--- src/rtl/sub32_slice_seq.sv ---
// Sequential add/subtract unit: one SLICE_W-bit adder slice reused over WIDTH/SLICE_W cycles.
// Optional signed-overflow output is built only when SUB32_OVF_EN is defined.
//
// state  | meaning
// IDLE   | in_ready high, waiting for an operand request
// BUSY   | one slice per cycle, carry passed between cycles in carry_q
// DONE   | out_valid high, result held until out_ready
module sub32_slice_seq #(
  parameter int WIDTH   = 32,
  parameter int SLICE_W = 16
) (
  input  logic             clk,
  input  logic             areset,
  input  logic             in_valid,
  output logic             in_ready,
  input  logic             op_sub,
  input  logic [WIDTH-1:0] a,
  input  logic [WIDTH-1:0] b,
  output logic             out_valid,
  input  logic             out_ready,
  output logic [WIDTH-1:0] result,
`ifdef SUB32_OVF_EN
  output logic             ovf,
`endif
  output logic             c_out
);

  localparam int NS    = WIDTH / SLICE_W;
  localparam int IDX_W = (NS > 1) ? $clog2(NS) : 1;

  localparam logic [1:0] S_IDLE = 2'd0;
  localparam logic [1:0] S_BUSY = 2'd1;
  localparam logic [1:0] S_DONE = 2'd2;

  logic [1:0]       state_q, state_d;
  logic [WIDTH-1:0] a_q, a_d;
  logic [WIDTH-1:0] b_q, b_d;
  logic [WIDTH-1:0] result_q, result_d;
  logic             carry_q, carry_d;
  logic             op_sub_q, op_sub_d;
  logic             c_out_q, c_out_d;
  logic [IDX_W-1:0] idx_q, idx_d;
`ifdef SUB32_OVF_EN
  logic             ovf_q, ovf_d;
`endif

  logic [SLICE_W-1:0] a_s, b_s;
  logic [SLICE_W:0]   sum_s;
  logic               last_s;

  // The single shared slice adder; b_q already holds ~b for subtraction.
  always_comb begin
    a_s    = a_q[int'(idx_q) * SLICE_W +: SLICE_W];
    b_s    = b_q[int'(idx_q) * SLICE_W +: SLICE_W];
    sum_s  = {1'b0, a_s} + {1'b0, b_s} + {{SLICE_W{1'b0}}, carry_q};
    last_s = (idx_q == IDX_W'(NS - 1));
  end

  always_comb begin
    state_d  = state_q;
    a_d      = a_q;
    b_d      = b_q;
    result_d = result_q;
    carry_d  = carry_q;
    op_sub_d = op_sub_q;
    c_out_d  = c_out_q;
    idx_d    = idx_q;
`ifdef SUB32_OVF_EN
    ovf_d    = ovf_q;
`endif
    case (state_q)
      S_IDLE: begin
        if (in_valid) begin
          a_d      = a;
          b_d      = op_sub ? ~b : b;
          carry_d  = op_sub;
          op_sub_d = op_sub;
          idx_d    = '0;
          state_d  = S_BUSY;
        end
      end
      S_BUSY: begin
        result_d[int'(idx_q) * SLICE_W +: SLICE_W] = sum_s[SLICE_W-1:0];
        carry_d = sum_s[SLICE_W];
        idx_d   = idx_q + 1'b1;
        if (last_s) begin
          state_d = S_DONE;
          c_out_d = sum_s[SLICE_W] ^ op_sub_q;
`ifdef SUB32_OVF_EN
          // carry into the MSB is recovered from the MSB sum bit and operand bits
          ovf_d = (a_s[SLICE_W-1] ^ b_s[SLICE_W-1] ^ sum_s[SLICE_W-1]) ^ sum_s[SLICE_W];
`endif
        end
      end
      S_DONE: begin
        if (out_ready) state_d = S_IDLE;
      end
      default: state_d = S_IDLE;
    endcase
  end

  always_ff @(posedge clk or posedge areset) begin
    if (areset) begin
      state_q  <= S_IDLE;
      a_q      <= '0;
      b_q      <= '0;
      result_q <= '0;
      carry_q  <= 1'b0;
      op_sub_q <= 1'b0;
      c_out_q  <= 1'b0;
      idx_q    <= '0;
`ifdef SUB32_OVF_EN
      ovf_q    <= 1'b0;
`endif
    end else begin
      state_q  <= state_d;
      a_q      <= a_d;
      b_q      <= b_d;
      result_q <= result_d;
      carry_q  <= carry_d;
      op_sub_q <= op_sub_d;
      c_out_q  <= c_out_d;
      idx_q    <= idx_d;
`ifdef SUB32_OVF_EN
      ovf_q    <= ovf_d;
`endif
    end
  end

  assign in_ready  = (state_q == S_IDLE);
  assign out_valid = (state_q == S_DONE);
  assign result    = result_q;
  assign c_out     = c_out_q;
`ifdef SUB32_OVF_EN
  assign ovf       = ovf_q;
`endif

endmodule

--- config.mk ---
export PLATFORM = ihp-sg13g2
export DESIGN_NAME = sub32_slice_seq
export DESIGN_NICKNAME = d
export VERILOG_FILES = /design/src/rtl/sub32_slice_seq.sv
export SDC_FILE = /design/constraint.sdc
export NUM_CORES = 1
export LEC_CHECK = 0
export ABC_AREA = 1
export BUFFER_PORTS_ARGS = -buffer_cell sg13g2_buf_2
export CAP_MARGIN = 20
export CORE_MARGIN = 17
export CORE_UTILIZATION = 45
export DETAILED_ROUTE_END_ITERATION = 10
export PLACE_DENSITY = 0.68
export SLEW_MARGIN = 0
export SYNTH_ARGS = -nofsm -noshare
export SYNTH_HDL_FRONTEND = slang
export SYNTH_SLANG_ARGS = --single-unit
--- constraint.sdc ---
create_clock -name clk -period 4.3 [get_ports clk]
set_input_delay 1.29 -clock clk [delete_from_list [all_inputs] [get_ports clk]]
set_output_delay 1.29 -clock clk [all_outputs]
set_load 0.02 [all_outputs]
==> impl_metrics.yaml, run 1 <==
global_routing:
  grt_overflow: 0
  antenna_found_initial: 0
  grtUsageTotal_pct: 7.35
  grt_pass1_vias: 4185
  grt_max_degree: 17
  grt_pass1_wl_mm: 26.5
clock_network:
  insertion_delay_ns: 0.30
  cts_hold_buf: 0
  cts.path.max_buffers: 2
  path_clk_slew_ns: 0.03
  clock_tree.htree_level_count: 4
  cts_buffers: 17
  cts-resized-gates: 0
  cts_root_buf: "buf_8"
  cts_sinks: 102
  cts_tree: "done"
  post-cts-setup-buffers: 0
layout:
  layout_common_cells: "buf_2 (103), dfrbpq_1 (102), nand2_1 (76), o21ai_1 (64), nor2_1 (54)"
  fin_nets: 762
  antennaDiodeCount: 0
  final_core_util_pct: 55.6
  n_fill_cell: 1126
  area_growth_pct: 19.5
  multi_input_comb_area_um2: 3950
  final_common_cell: "buf_2"
  seqCellArea_um2: 5000
  drive_gt1_share_pct: 21.3
  finalNonFillerCells: 701
drt:
  ant_nets: 0
  highest_layer: "Metal4"
  totalWireLength_mm: 17.1
  wl_per_cell_um: 24.4
  wl_metal2_mm: 9.21
  dr.first_iter.drc_count: 150
  drc: 0
  first_pass_iters: 4
  vias: 3975
  dr_wl_metal4_um: 245
  route.metal3.wl_mm: 7.67
  viasPerCell: 5.67
outcome:
  outcome: "finished, violations left"
  violations: "max-fanout violations"
floorplan:
  start_util_pct: 46.5
  die_w_um: 178
  die_h_um: 178
  fp-row-count: 37
  num_io_pins: 104
  dieArea_um2: 31800
  taps: 0
  core_region_area_um2: 20100
timing:
  finalCriticalPeriod_ns: 2.39
  hold_viol: 0
  setup_violations: 0
  skew_ns: 0.00416
  relSlewSlack_pct: 89.8
  min_period_over_period_pct: 55.6
  fmax_ghz: 0.418
  rsz0062_at_grt: "no"
  slew_violations: 0
  drv_fanout: 1
  finalSetupTns_ns: 0
  worstMarginPinSlew_ns: 0.255
logic_synthesis:
  netlist_instances: 547
  yosysSeqAreaShare_pct: 53.3
  synth_nets: 616
  yosys_warnings: 1
  ys_ff_latch: 102
  synth.distinct_cells: 20
  avgSynthCellArea_um2: 17.1
  netlist_area_um2: 9370
worst_setup_path:
  crit_top_cell: "nand2_2"
  cp_max_fo: 8
  crit_family: "simple AND/OR/NAND/NOR gates"
  cp_data_required_time_ns: 4.47
  crit_buf_inv: 5
  crit_chain: "buf_1 -> buf_1 -> buf_1 -> buf_1 -> nand2b_1 -> o21ai_1 -> nor2_1 -> inv_1 -> nand2_1 -> nor2b_1 -> nand2_2 -> nand2_2 -> nand2_2 -> nand2_2 -> nand3_1 -> nand2_2 -> nand2_2 -> nand2_2 -> nand2_2 -> nand2_2 -> nand2_2 -> nand2_1 -> nand2_1 -> o21ai_1"
  slowest_stage: "dfrbpq_1"
  critPathArrivalTime_ns: 2.56
  critical_path.startpoint_type: "flop"
  crit_type: "reg2reg"
  crit_path_end_kind: "flop"
  crit_path_max_incr_delay_ns: 0.28
placement:
  place_congestion: 0.498
  dp.cells: 674
  place_hpwl_mm: 13.8
  portBuffers: 103
flow_run:
  cap_violations: 0
worst_hold_path:
  hp-class: "reg2reg"
metrics by stage:
stage | cell area, um2 | setup slack (ns) | hold slack [ns]
global route | 11200 | 1.64 | 0.295
detailed placement | 10400 | 1.73 | 0.280
global placement | 10400 | 1.78 | 0.275
finish | 11200 | 1.91 | 0.286
CTS | 11200 | 1.91 | 0.289
floorplan | 9370 | 1.05 | 0.265
worst register-to-register path, delay by kind of cell (launching register included):
kind	cells	stage delay (ns)
AND/OR/NAND/NOR	17	1.05
buffers and inverters	5	0.83
flip-flops	1	0.28
AO/OA/AOI/OAI	2	0.11
cell usage after synthesis, drive strengths merged:
cell type	number	area share, %
or2	1	0.097
nor2b	9	0.87
buf	29	3.1
inv	24	1.5
nand2b	33	3.3
xnor2	42	6.5
mux2	34	6.6
xor2	5	0.77
o21ai	64	6.2
nand2	101	8.8
nor2	54	4.2
dfrbpq	102	53
a21oi	41	4.1
nand3	8	0.77
routing by layer:
| metal | GRT usage [%] | vias to the layer above |
|---|---|---|
| Metal2 | 18.3 | 1764 |
| Metal1 | - | 2156 |
| Metal3 | 11.8 | 55 |
| Metal4 | 0 | 0 |
| Metal5 | 0 | - |
area by class of cell:
cell class | count | area share (%)
sequential | 102 | 44.6
multi-input combinational | 392 | 35.2
inverter | 24 | 1.21
timing repair buffer | 156 | 11.8
clock inverter | 10 | 0.486
clock buffer | 17 | 6.69
worst paths after layout:
check	from	endpoint	slack [ns]	depth (start not counted)
worst max register to register	idx_q$_DFFE_PP0P_	carry_q$_DFFE_PP0P_	1.91	24
worst max-delay path	idx_q$_DFFE_PP0P_	carry_q$_DFFE_PP0P_	1.91	24
worst min-delay path	b_q[22]$_DFFE_PP0P_	b_q[22]$_DFFE_PP0P_	0.29	2
min in group asynchronous	areset	a_q[27]$_DFFE_PP0P_	1.40	2
max in group asynchronous	areset	b_q[15]$_DFFE_PP0P_	2.16	5
worst min register to register	b_q[22]$_DFFE_PP0P_	b_q[22]$_DFFE_PP0P_	0.29	2
registers in the layout (all words and copies together) (netlist names):
signal	cells
idx_q	1
a_q	32
c_out	1
result	32
b_q	32
state_q	2
carry_q	1
op_sub_q	1
kinds of logic after synthesis:
logic type,after synthesis,synth area share [%]
and+or+nand+nor,206,18.0
AOI/OAI and AO/OA,105,10.3
DFF,102,53.3
buffers and inverters,53,4.57
xor gates and xnor gates,47,7.28
muxes,34,6.58
Power of run 1 is left out: the tool's default activity adds up to more than one toggle a clock period on the data nets, which glitch-free logic cannot reach.
==> run 2: changes to the inputs <==
--- a/config.mk
+++ b/config.mk
@@ -5,13 +5,13 @@
 export SDC_FILE = /design/constraint.sdc
 export NUM_CORES = 1
 export LEC_CHECK = 0
-export ABC_AREA = 1
+export ABC_AREA = 0
 export BUFFER_PORTS_ARGS = -buffer_cell sg13g2_buf_2
 export CAP_MARGIN = 20
 export CORE_MARGIN = 17
 export CORE_UTILIZATION = 45
 export DETAILED_ROUTE_END_ITERATION = 10
-export PLACE_DENSITY = 0.68
+export PLACE_DENSITY = 0.67
 export SLEW_MARGIN = 0
 export SYNTH_ARGS = -nofsm -noshare
 export SYNTH_HDL_FRONTEND = slang
==> constraint.sdc (replaced) <==
create_clock -name clk -period 2.25 [get_ports clk]
set_input_delay 0.675 -clock clk [delete_from_list [all_inputs] [get_ports clk]]
set_output_delay 0.675 -clock clk [all_outputs]
set_load 0.02 [all_outputs]
==> impl_metrics.yaml, run 2 <==
floorplan:
  taps: 0
  start_util_pct: 46.0
  core_region_area_um2: 23200
  fp-row-count: 40
  num_io_pins: 104
  die_w_um: 188
  dieArea_um2: 35400
  die_h_um: 188
placement:
  portBuffers: 103
  place_congestion: 0.530
  place_hpwl_mm: 16.8
  dp.cells: 779
layout:
  drive_gt1_share_pct: 16.4
  n_fill_cell: 1296
  final_common_cell: "buf_2"
  area_growth_pct: 17.6
  finalNonFillerCells: 806
  layout_common_cells: "buf_2 (109), dfrbpq_1 (102), nand2_1 (92), o21ai_1 (84), xnor2_1 (62)"
  antennaDiodeCount: 0
  fin_nets: 867
drt:
  ant_nets: 0
  dr_wl_metal4_um: 642
  dr.first_iter.drc_count: 271
  viasPerCell: 6.18
  first_pass_iters: 4
  wl_per_cell_um: 25.7
  drc: 0
  route.metal3.wl_mm: 9.72
  wl_metal2_mm: 10.4
  totalWireLength_mm: 20.7
  vias: 4985
worst_setup_path:
  crit_path_end_kind: "flop"
  reg2reg_slack_ns: 0.42
  cp_data_required_time_ns: 2.42
  crit_path_max_incr_delay_ns: 0.23
  critPathArrivalTime_ns: 2.00
  crit_type: "reg2reg"
  crit_chain: "buf_1 -> buf_1 -> o21ai_1 -> or2_1 -> a221oi_1 -> and3_1 -> o21ai_1 -> a221oi_1 -> or4_1 -> nand3_1"
  critical_path.startpoint_type: "flop"
  slowest_stage: "a221oi_1"
  cp_max_fo: 8
timing:
  hold_viol: 0
  slew_violations: 0
  rsz0062_at_grt: "no"
  drv_fanout: 1
  finalSetupTns_ns: 0
  fmax_ghz: 0.546
  skew_ns: 0.0134
  finalCriticalPeriod_ns: 1.83
  setup_violations: 0
  hold_slack_ns: 0.281
  relSlewSlack_pct: 86.2
  min_period_over_period_pct: 81.3
  worstMarginPinSlew_ns: 0.347
global_routing:
  antenna_found_initial: 0
  grtUsageTotal_pct: 8.12
  grt_overflow: 0
  grt_max_degree: 17
  grt_pass1_vias: 5220
  grt_pass1_wl_mm: 33.7
logic_synthesis:
  synth_nets: 717
  synth-main-ff-cell: "dfrbpq_1"
  synth.distinct_cells: 32
  netlist_area_um2: 10700
  ys_ff_latch: 102
  yosysTopAreaCell: "dfrbpq_1"
  synthSimpleGateAreaFrac_pct: 18.2
  yosys-top-cells-count: "dfrbpq_1 (102), nand2_1 (92), o21ai_1 (84), xnor2_1 (62), nor2_1 (44)"
  synth-compound-area-share_pct: 13.2
  netlist.area_leader.share_pct: 46.7
  synth_comb_area_leader: "simple AND/OR/NAND/NOR gates"
  avgSynthCellArea_um2: 16.5
  synth_most_common_cell: "dfrbpq_1"
  synthTopCellsByArea: "dfrbpq_1 (47%), xnor2_1 (8.4%), mux2_1 (7.1%)"
  synthXorXnorAreaFrac_pct: 10.5
  yosysSeqAreaShare_pct: 46.7
  yosys_warnings: 1
  synthMuxAreaShare_pct: 7.13
  netlist_instances: 648
clock_network:
  cts_tree: "done"
  cts-resized-gates: 0
  cts_root_buf: "buf_8"
  insertion_delay_ns: 0.30
  cts_sinks: 102
  post-cts-setup-buffers: 0
  cts.path.max_buffers: 2
  path_clk_slew_ns: 0.03
  clock_tree.htree_level_count: 4
  cts_hold_buf: 0
  cts_buffers: 17
pwr:
  p_leak_nw: 744
  power_density_nw_per_um2: 783
  ir_drop_mv: 15.6
worst_hold_path:
  hp-class: "reg2reg"
flow_run:
  cap_violations: 0
outcome:
  violations: "max-fanout violations"
  outcome: "finished, violations left"
==> run 2: cell types whose count changed after synthesis, sizes merged, moves of 11 or more <==
cell / delta
a21oi: -12
a22oi: +18
buf: +12
inv: -12
nand2b: -29
nand3: +11
nor3: +18
o21ai: +20
xnor2: +20
==> run 2: power by group <==
group	internal [mW]	switching [mW]
combinational	1.72	2.21
clock	1.08	0.531
sequential	3.72	0.589
total	6.52	3.33
==> run 2: worst paths after layout <==
kind                                     endpoint                   start  cells past startpoint
setup / recovery           result[11]$_DFFE_PP0P_       idx_q$_DFFE_PP0P_                     10
hold / removal             result[19]$_DFFE_PP0P_  result[19]$_DFFE_PP0P_                      2
hold reg to reg            result[19]$_DFFE_PP0P_  result[19]$_DFFE_PP0P_                      2
min in group asynchronous     a_q[13]$_DFFE_PP0P_                  areset                      2
max in group asynchronous      a_q[2]$_DFFE_PP0P_                  areset                      4
setup reg to reg           result[11]$_DFFE_PP0P_       idx_q$_DFFE_PP0P_                     10
==> run 2: cell families after synthesis <==
family                 after synthesis
AO/OA/AOI/OAI                      144
XOR/XNOR                            77
buffers and inverters               53
flip-flops                         102
multiplexers                        42
AND/OR/NAND/NOR                    230
==> run 2: stage by stage <==
step / util, % / setup WS, ns / power (mW) / area [um2]
floorplan: - / 0.475 / 7.15 / 10700
global placement: 50.7 / 0.510 / 8.13 / 11800
detailed placement: 50.7 / 0.438 / 8.26 / 11800
CTS: 54.1 / 0.407 / 9.91 / 12600
global route: 54.1 / 0.268 / 10.5 / 12600
finish: 54.1 / 0.420 / 9.85 / 12600
==> run 2: area by class of cell <==
cell class / count / area (um2) / area share [%]
Multi-Input combinational cell: 493 / 5230 / 41.6
Inverter: 12 / 67.1 / 0.534
Sequential cell: 102 / 5000 / 39.7
Clock buffer: 17 / 749 / 5.96
Clock inverter: 10 / 54.4 / 0.433
Timing Repair Buffer: 172 / 1480 / 11.8
==> run 2: metal layers <==
metal	track usage, %	vias to the layer above	share of wire (%)
Metal5	0	-	0.087
Metal4	0.0504	2	3.1
Metal3	13.3	98	47
Metal2	19.9	2251	50
Metal1	-	2634	-
==> run 2: critical path: cells and delay by family, from the launching register on <==
family / cells / cell delay [ns]
compound gates: 4 / 0.63
buf+inv: 2 / 0.33
flops: 1 / 0.20
simple gates: 4 / 0.54
(Power assumes the default switching activity.)
==> run 3: changes to the inputs <==
--- a/config.mk
+++ b/config.mk
@@ -5,13 +5,13 @@
 export SDC_FILE = /design/constraint.sdc
 export NUM_CORES = 1
 export LEC_CHECK = 0
-export ABC_AREA = 0
+export ABC_AREA = 1
 export BUFFER_PORTS_ARGS = -buffer_cell sg13g2_buf_2
 export CAP_MARGIN = 20
 export CORE_MARGIN = 17
 export CORE_UTILIZATION = 45
 export DETAILED_ROUTE_END_ITERATION = 10
-export PLACE_DENSITY = 0.67
+export PLACE_DENSITY = 0.68
 export SLEW_MARGIN = 0
 export SYNTH_ARGS = -nofsm -noshare
 export SYNTH_HDL_FRONTEND = slang
==> constraint.sdc (replaced) <==
create_clock -name clk -period 1.8 [get_ports clk]
set_input_delay 0.54 -clock clk [delete_from_list [all_inputs] [get_ports clk]]
set_output_delay 0.54 -clock clk [all_outputs]
set_load 0.02 [all_outputs]
==> impl_metrics.yaml, run 3 (synthesis results as in run 1) <==
timing:
  slew_violations: 0
  finalCriticalPeriod_ns: 1.91
  worst_slack_ns: -0.111
  rsz0062_at_grt: "yes"
  skew_ns: 0.00477
  min_period_over_period_pct: 106
  worstMarginPinSlew_ns: 0.352
  setup_violations: 18
  relSlewSlack_pct: 86.0
  hold_viol: 0
  drv_fanout: 1
  fmax_ghz: 0.523
placement:
  place_hpwl_mm: 14.4
  dp.cells: 713
  portBuffers: 103
  placed_cell_area_um2: 10800
  place_congestion: 0.493
  post-place-ws_ns: -0.0620
outcome:
  violations: "max-fanout violations, negative setup slack"
  outcome: "finished, violations left"
layout:
  antennaDiodeCount: 0
  n_fill_cell: 1072
  fin_nets: 838
  area_growth_pct: 27.3
  finalNonFillerCells: 782
  final_common_cell: "buf_2"
  layout_common_cells: "buf_2 (117), buf_1 (115), dfrbpq_1 (101), nand2_1 (71), o21ai_1 (64)"
  design_area_um2: 11900
  drive_gt1_share_pct: 23.0
drt:
  totalWireLength_mm: 18.2
  vias: 4176
  drc: 0
  dr.first_iter.drc_count: 203
  viasPerCell: 5.34
  wl_per_cell_um: 23.3
  first_pass_iters: 4
  ant_nets: 0
global_routing:
  grt_overflow: 0
  antenna_found_initial: 0
  grtUsageTotal_pct: 7.94
  grt_pass1_vias: 4465
  grt_pass1_wl_mm: 28.4
  grt_max_degree: 17
clock_network:
  cts.path.max_buffers: 2
  cts_tree: "done"
  cts_sinks: 102
  cts_root_buf: "buf_8"
  cts_hold_buf: 0
  insertion_delay_ns: 0.30
  path_clk_slew_ns: 0.03
  cts_buffers: 17
  clock_tree.htree_level_count: 4
worst_setup_path:
  crit_buf_inv: 2
  critPathArrivalTime_ns: 2.08
  crit_path_max_incr_delay_ns: 0.22
  cp_data_required_time_ns: 1.97
  critical_path.startpoint_type: "flop"
  slowest_stage: "dfrbpq_2"
  crit_family: "simple AND/OR/NAND/NOR gates"
  crit_chain: "buf_1 -> nand2_2 -> nand2_2 -> nor2_2 -> o21ai_1 -> nand2_2 -> nand2_2 -> nand2_2 -> nand2_2 -> nand3_1 -> nand2_2 -> nand2_2 -> nand2_2 -> nand2_2 -> nand2_2 -> nand2_2 -> nand2_2 -> nand3_1 -> nand2_2 -> nand2_2 -> nand2_2 -> buf_1 -> xnor2_1 -> a21oi_1"
  crit_path_end_kind: "flop"
  crit_top_cell: "nand2_2"
  crit_type: "reg2reg"
  cp_max_fo: 6
floorplan:
  start_util_pct: 46.5
  num_io_pins: 104
  core_region_area_um2: 20100
  fp-row-count: 37
  die_h_um: 178
  die_w_um: 178
  taps: 0
  dieArea_um2: 31800
flow_run:
  cap_violations: 0
worst_hold_path:
  hp-class: "reg2reg"
run 3: cell count changes in the layout (fill, tap and decap cells not counted), moves of 18 or more:
cell and change:
buf_1 +54, nand2_2 +29, nand2b_1 +27, nand2_1 -21, o21ai_1 -20, xnor2_1 -20, a22oi_1 -18, nor3_1 -18
run 3: area by class of cell:
type	instances	area [um2]	area share [%]
clock buffers	22	786	6.58
clock inverters	10	54.4	0.456
inverters	24	138	1.16
multi-input cells	392	3990	33.4
flip-flops and latches	102	5000	41.9
repair buffers	232	1970	16.5
run 3: metrics by stage:
stage	hold WS [ns]	util, %	TNS (ns)
2_1_floorplan	0.265	-	0
3_3_place_gp	0.277	53.5	0
3_5_place_dp	0.279	53.5	-0.277
4_1_cts	0.288	59.2	-0.385
5_1_grt	0.302	59.3	-4.13
6_report	0.286	59.3	-1.52
run 3: path summary, 6_finish.rpt:
path | start | endpoint | slack, ns | cells after the start
worst max-delay path | idx_q$_DFFE_PP0P_ | result[14]$_DFFE_PP0P_ | -0.11 | 24
worst max register to register | idx_q$_DFFE_PP0P_ | result[14]$_DFFE_PP0P_ | -0.11 | 24
min in group asynchronous | areset | b_q[13]$_DFFE_PP0P_ | 0.65 | 3
worst min register to register | b_q[25]$_DFFE_PP0P_ | b_q[25]$_DFFE_PP0P_ | 0.29 | 2
worst min-delay path | b_q[25]$_DFFE_PP0P_ | b_q[25]$_DFFE_PP0P_ | 0.29 | 2
max in group asynchronous | areset | c_out$_DFFE_PP0P_ | 0.82 | 4
run 3: worst register-to-register path: stages, from the launching register on:
cell	delay [ns]
dfrbpq_2	0.22
buf_1	0.10
nand2_2	0.07
nand2_2	0.05
nor2_2	0.04
o21ai_1	0.13
nand2_2	0.08
nand2_2	0.04
nand2_2	0.05
nand2_2	0.04
nand3_1	0.10
nand2_2	0.06
nand2_2	0.06
nand2_2	0.04
nand2_2	0.05
nand2_2	0.04
nand2_2	0.05
nand2_2	0.03
nand3_1	0.08
nand2_2	0.05
nand2_2	0.05
nand2_2	0.04
buf_1	0.08
xnor2_1	0.12
a21oi_1	0.09
run 3: repair_timing:
item                       CTS  global route
pin swaps                    6            12
setup buffers               39             6
gates cloned                 0             0
setup endpoints to repair   10            22
hold endpoints to repair     0             0
resized for setup            4             8
run 3: per-layer routing:
metal   GRT usage [%]  wire length, um  share of wire (%)  vias up
Metal3           12.4             8000                 44       37
Metal5              0                0                  0        -
Metal1              -                -                  -     2313
Metal2           20.2            10000                 55     1826
Metal4              0              198                1.1        0
Power of run 3 is left out for the same reason.
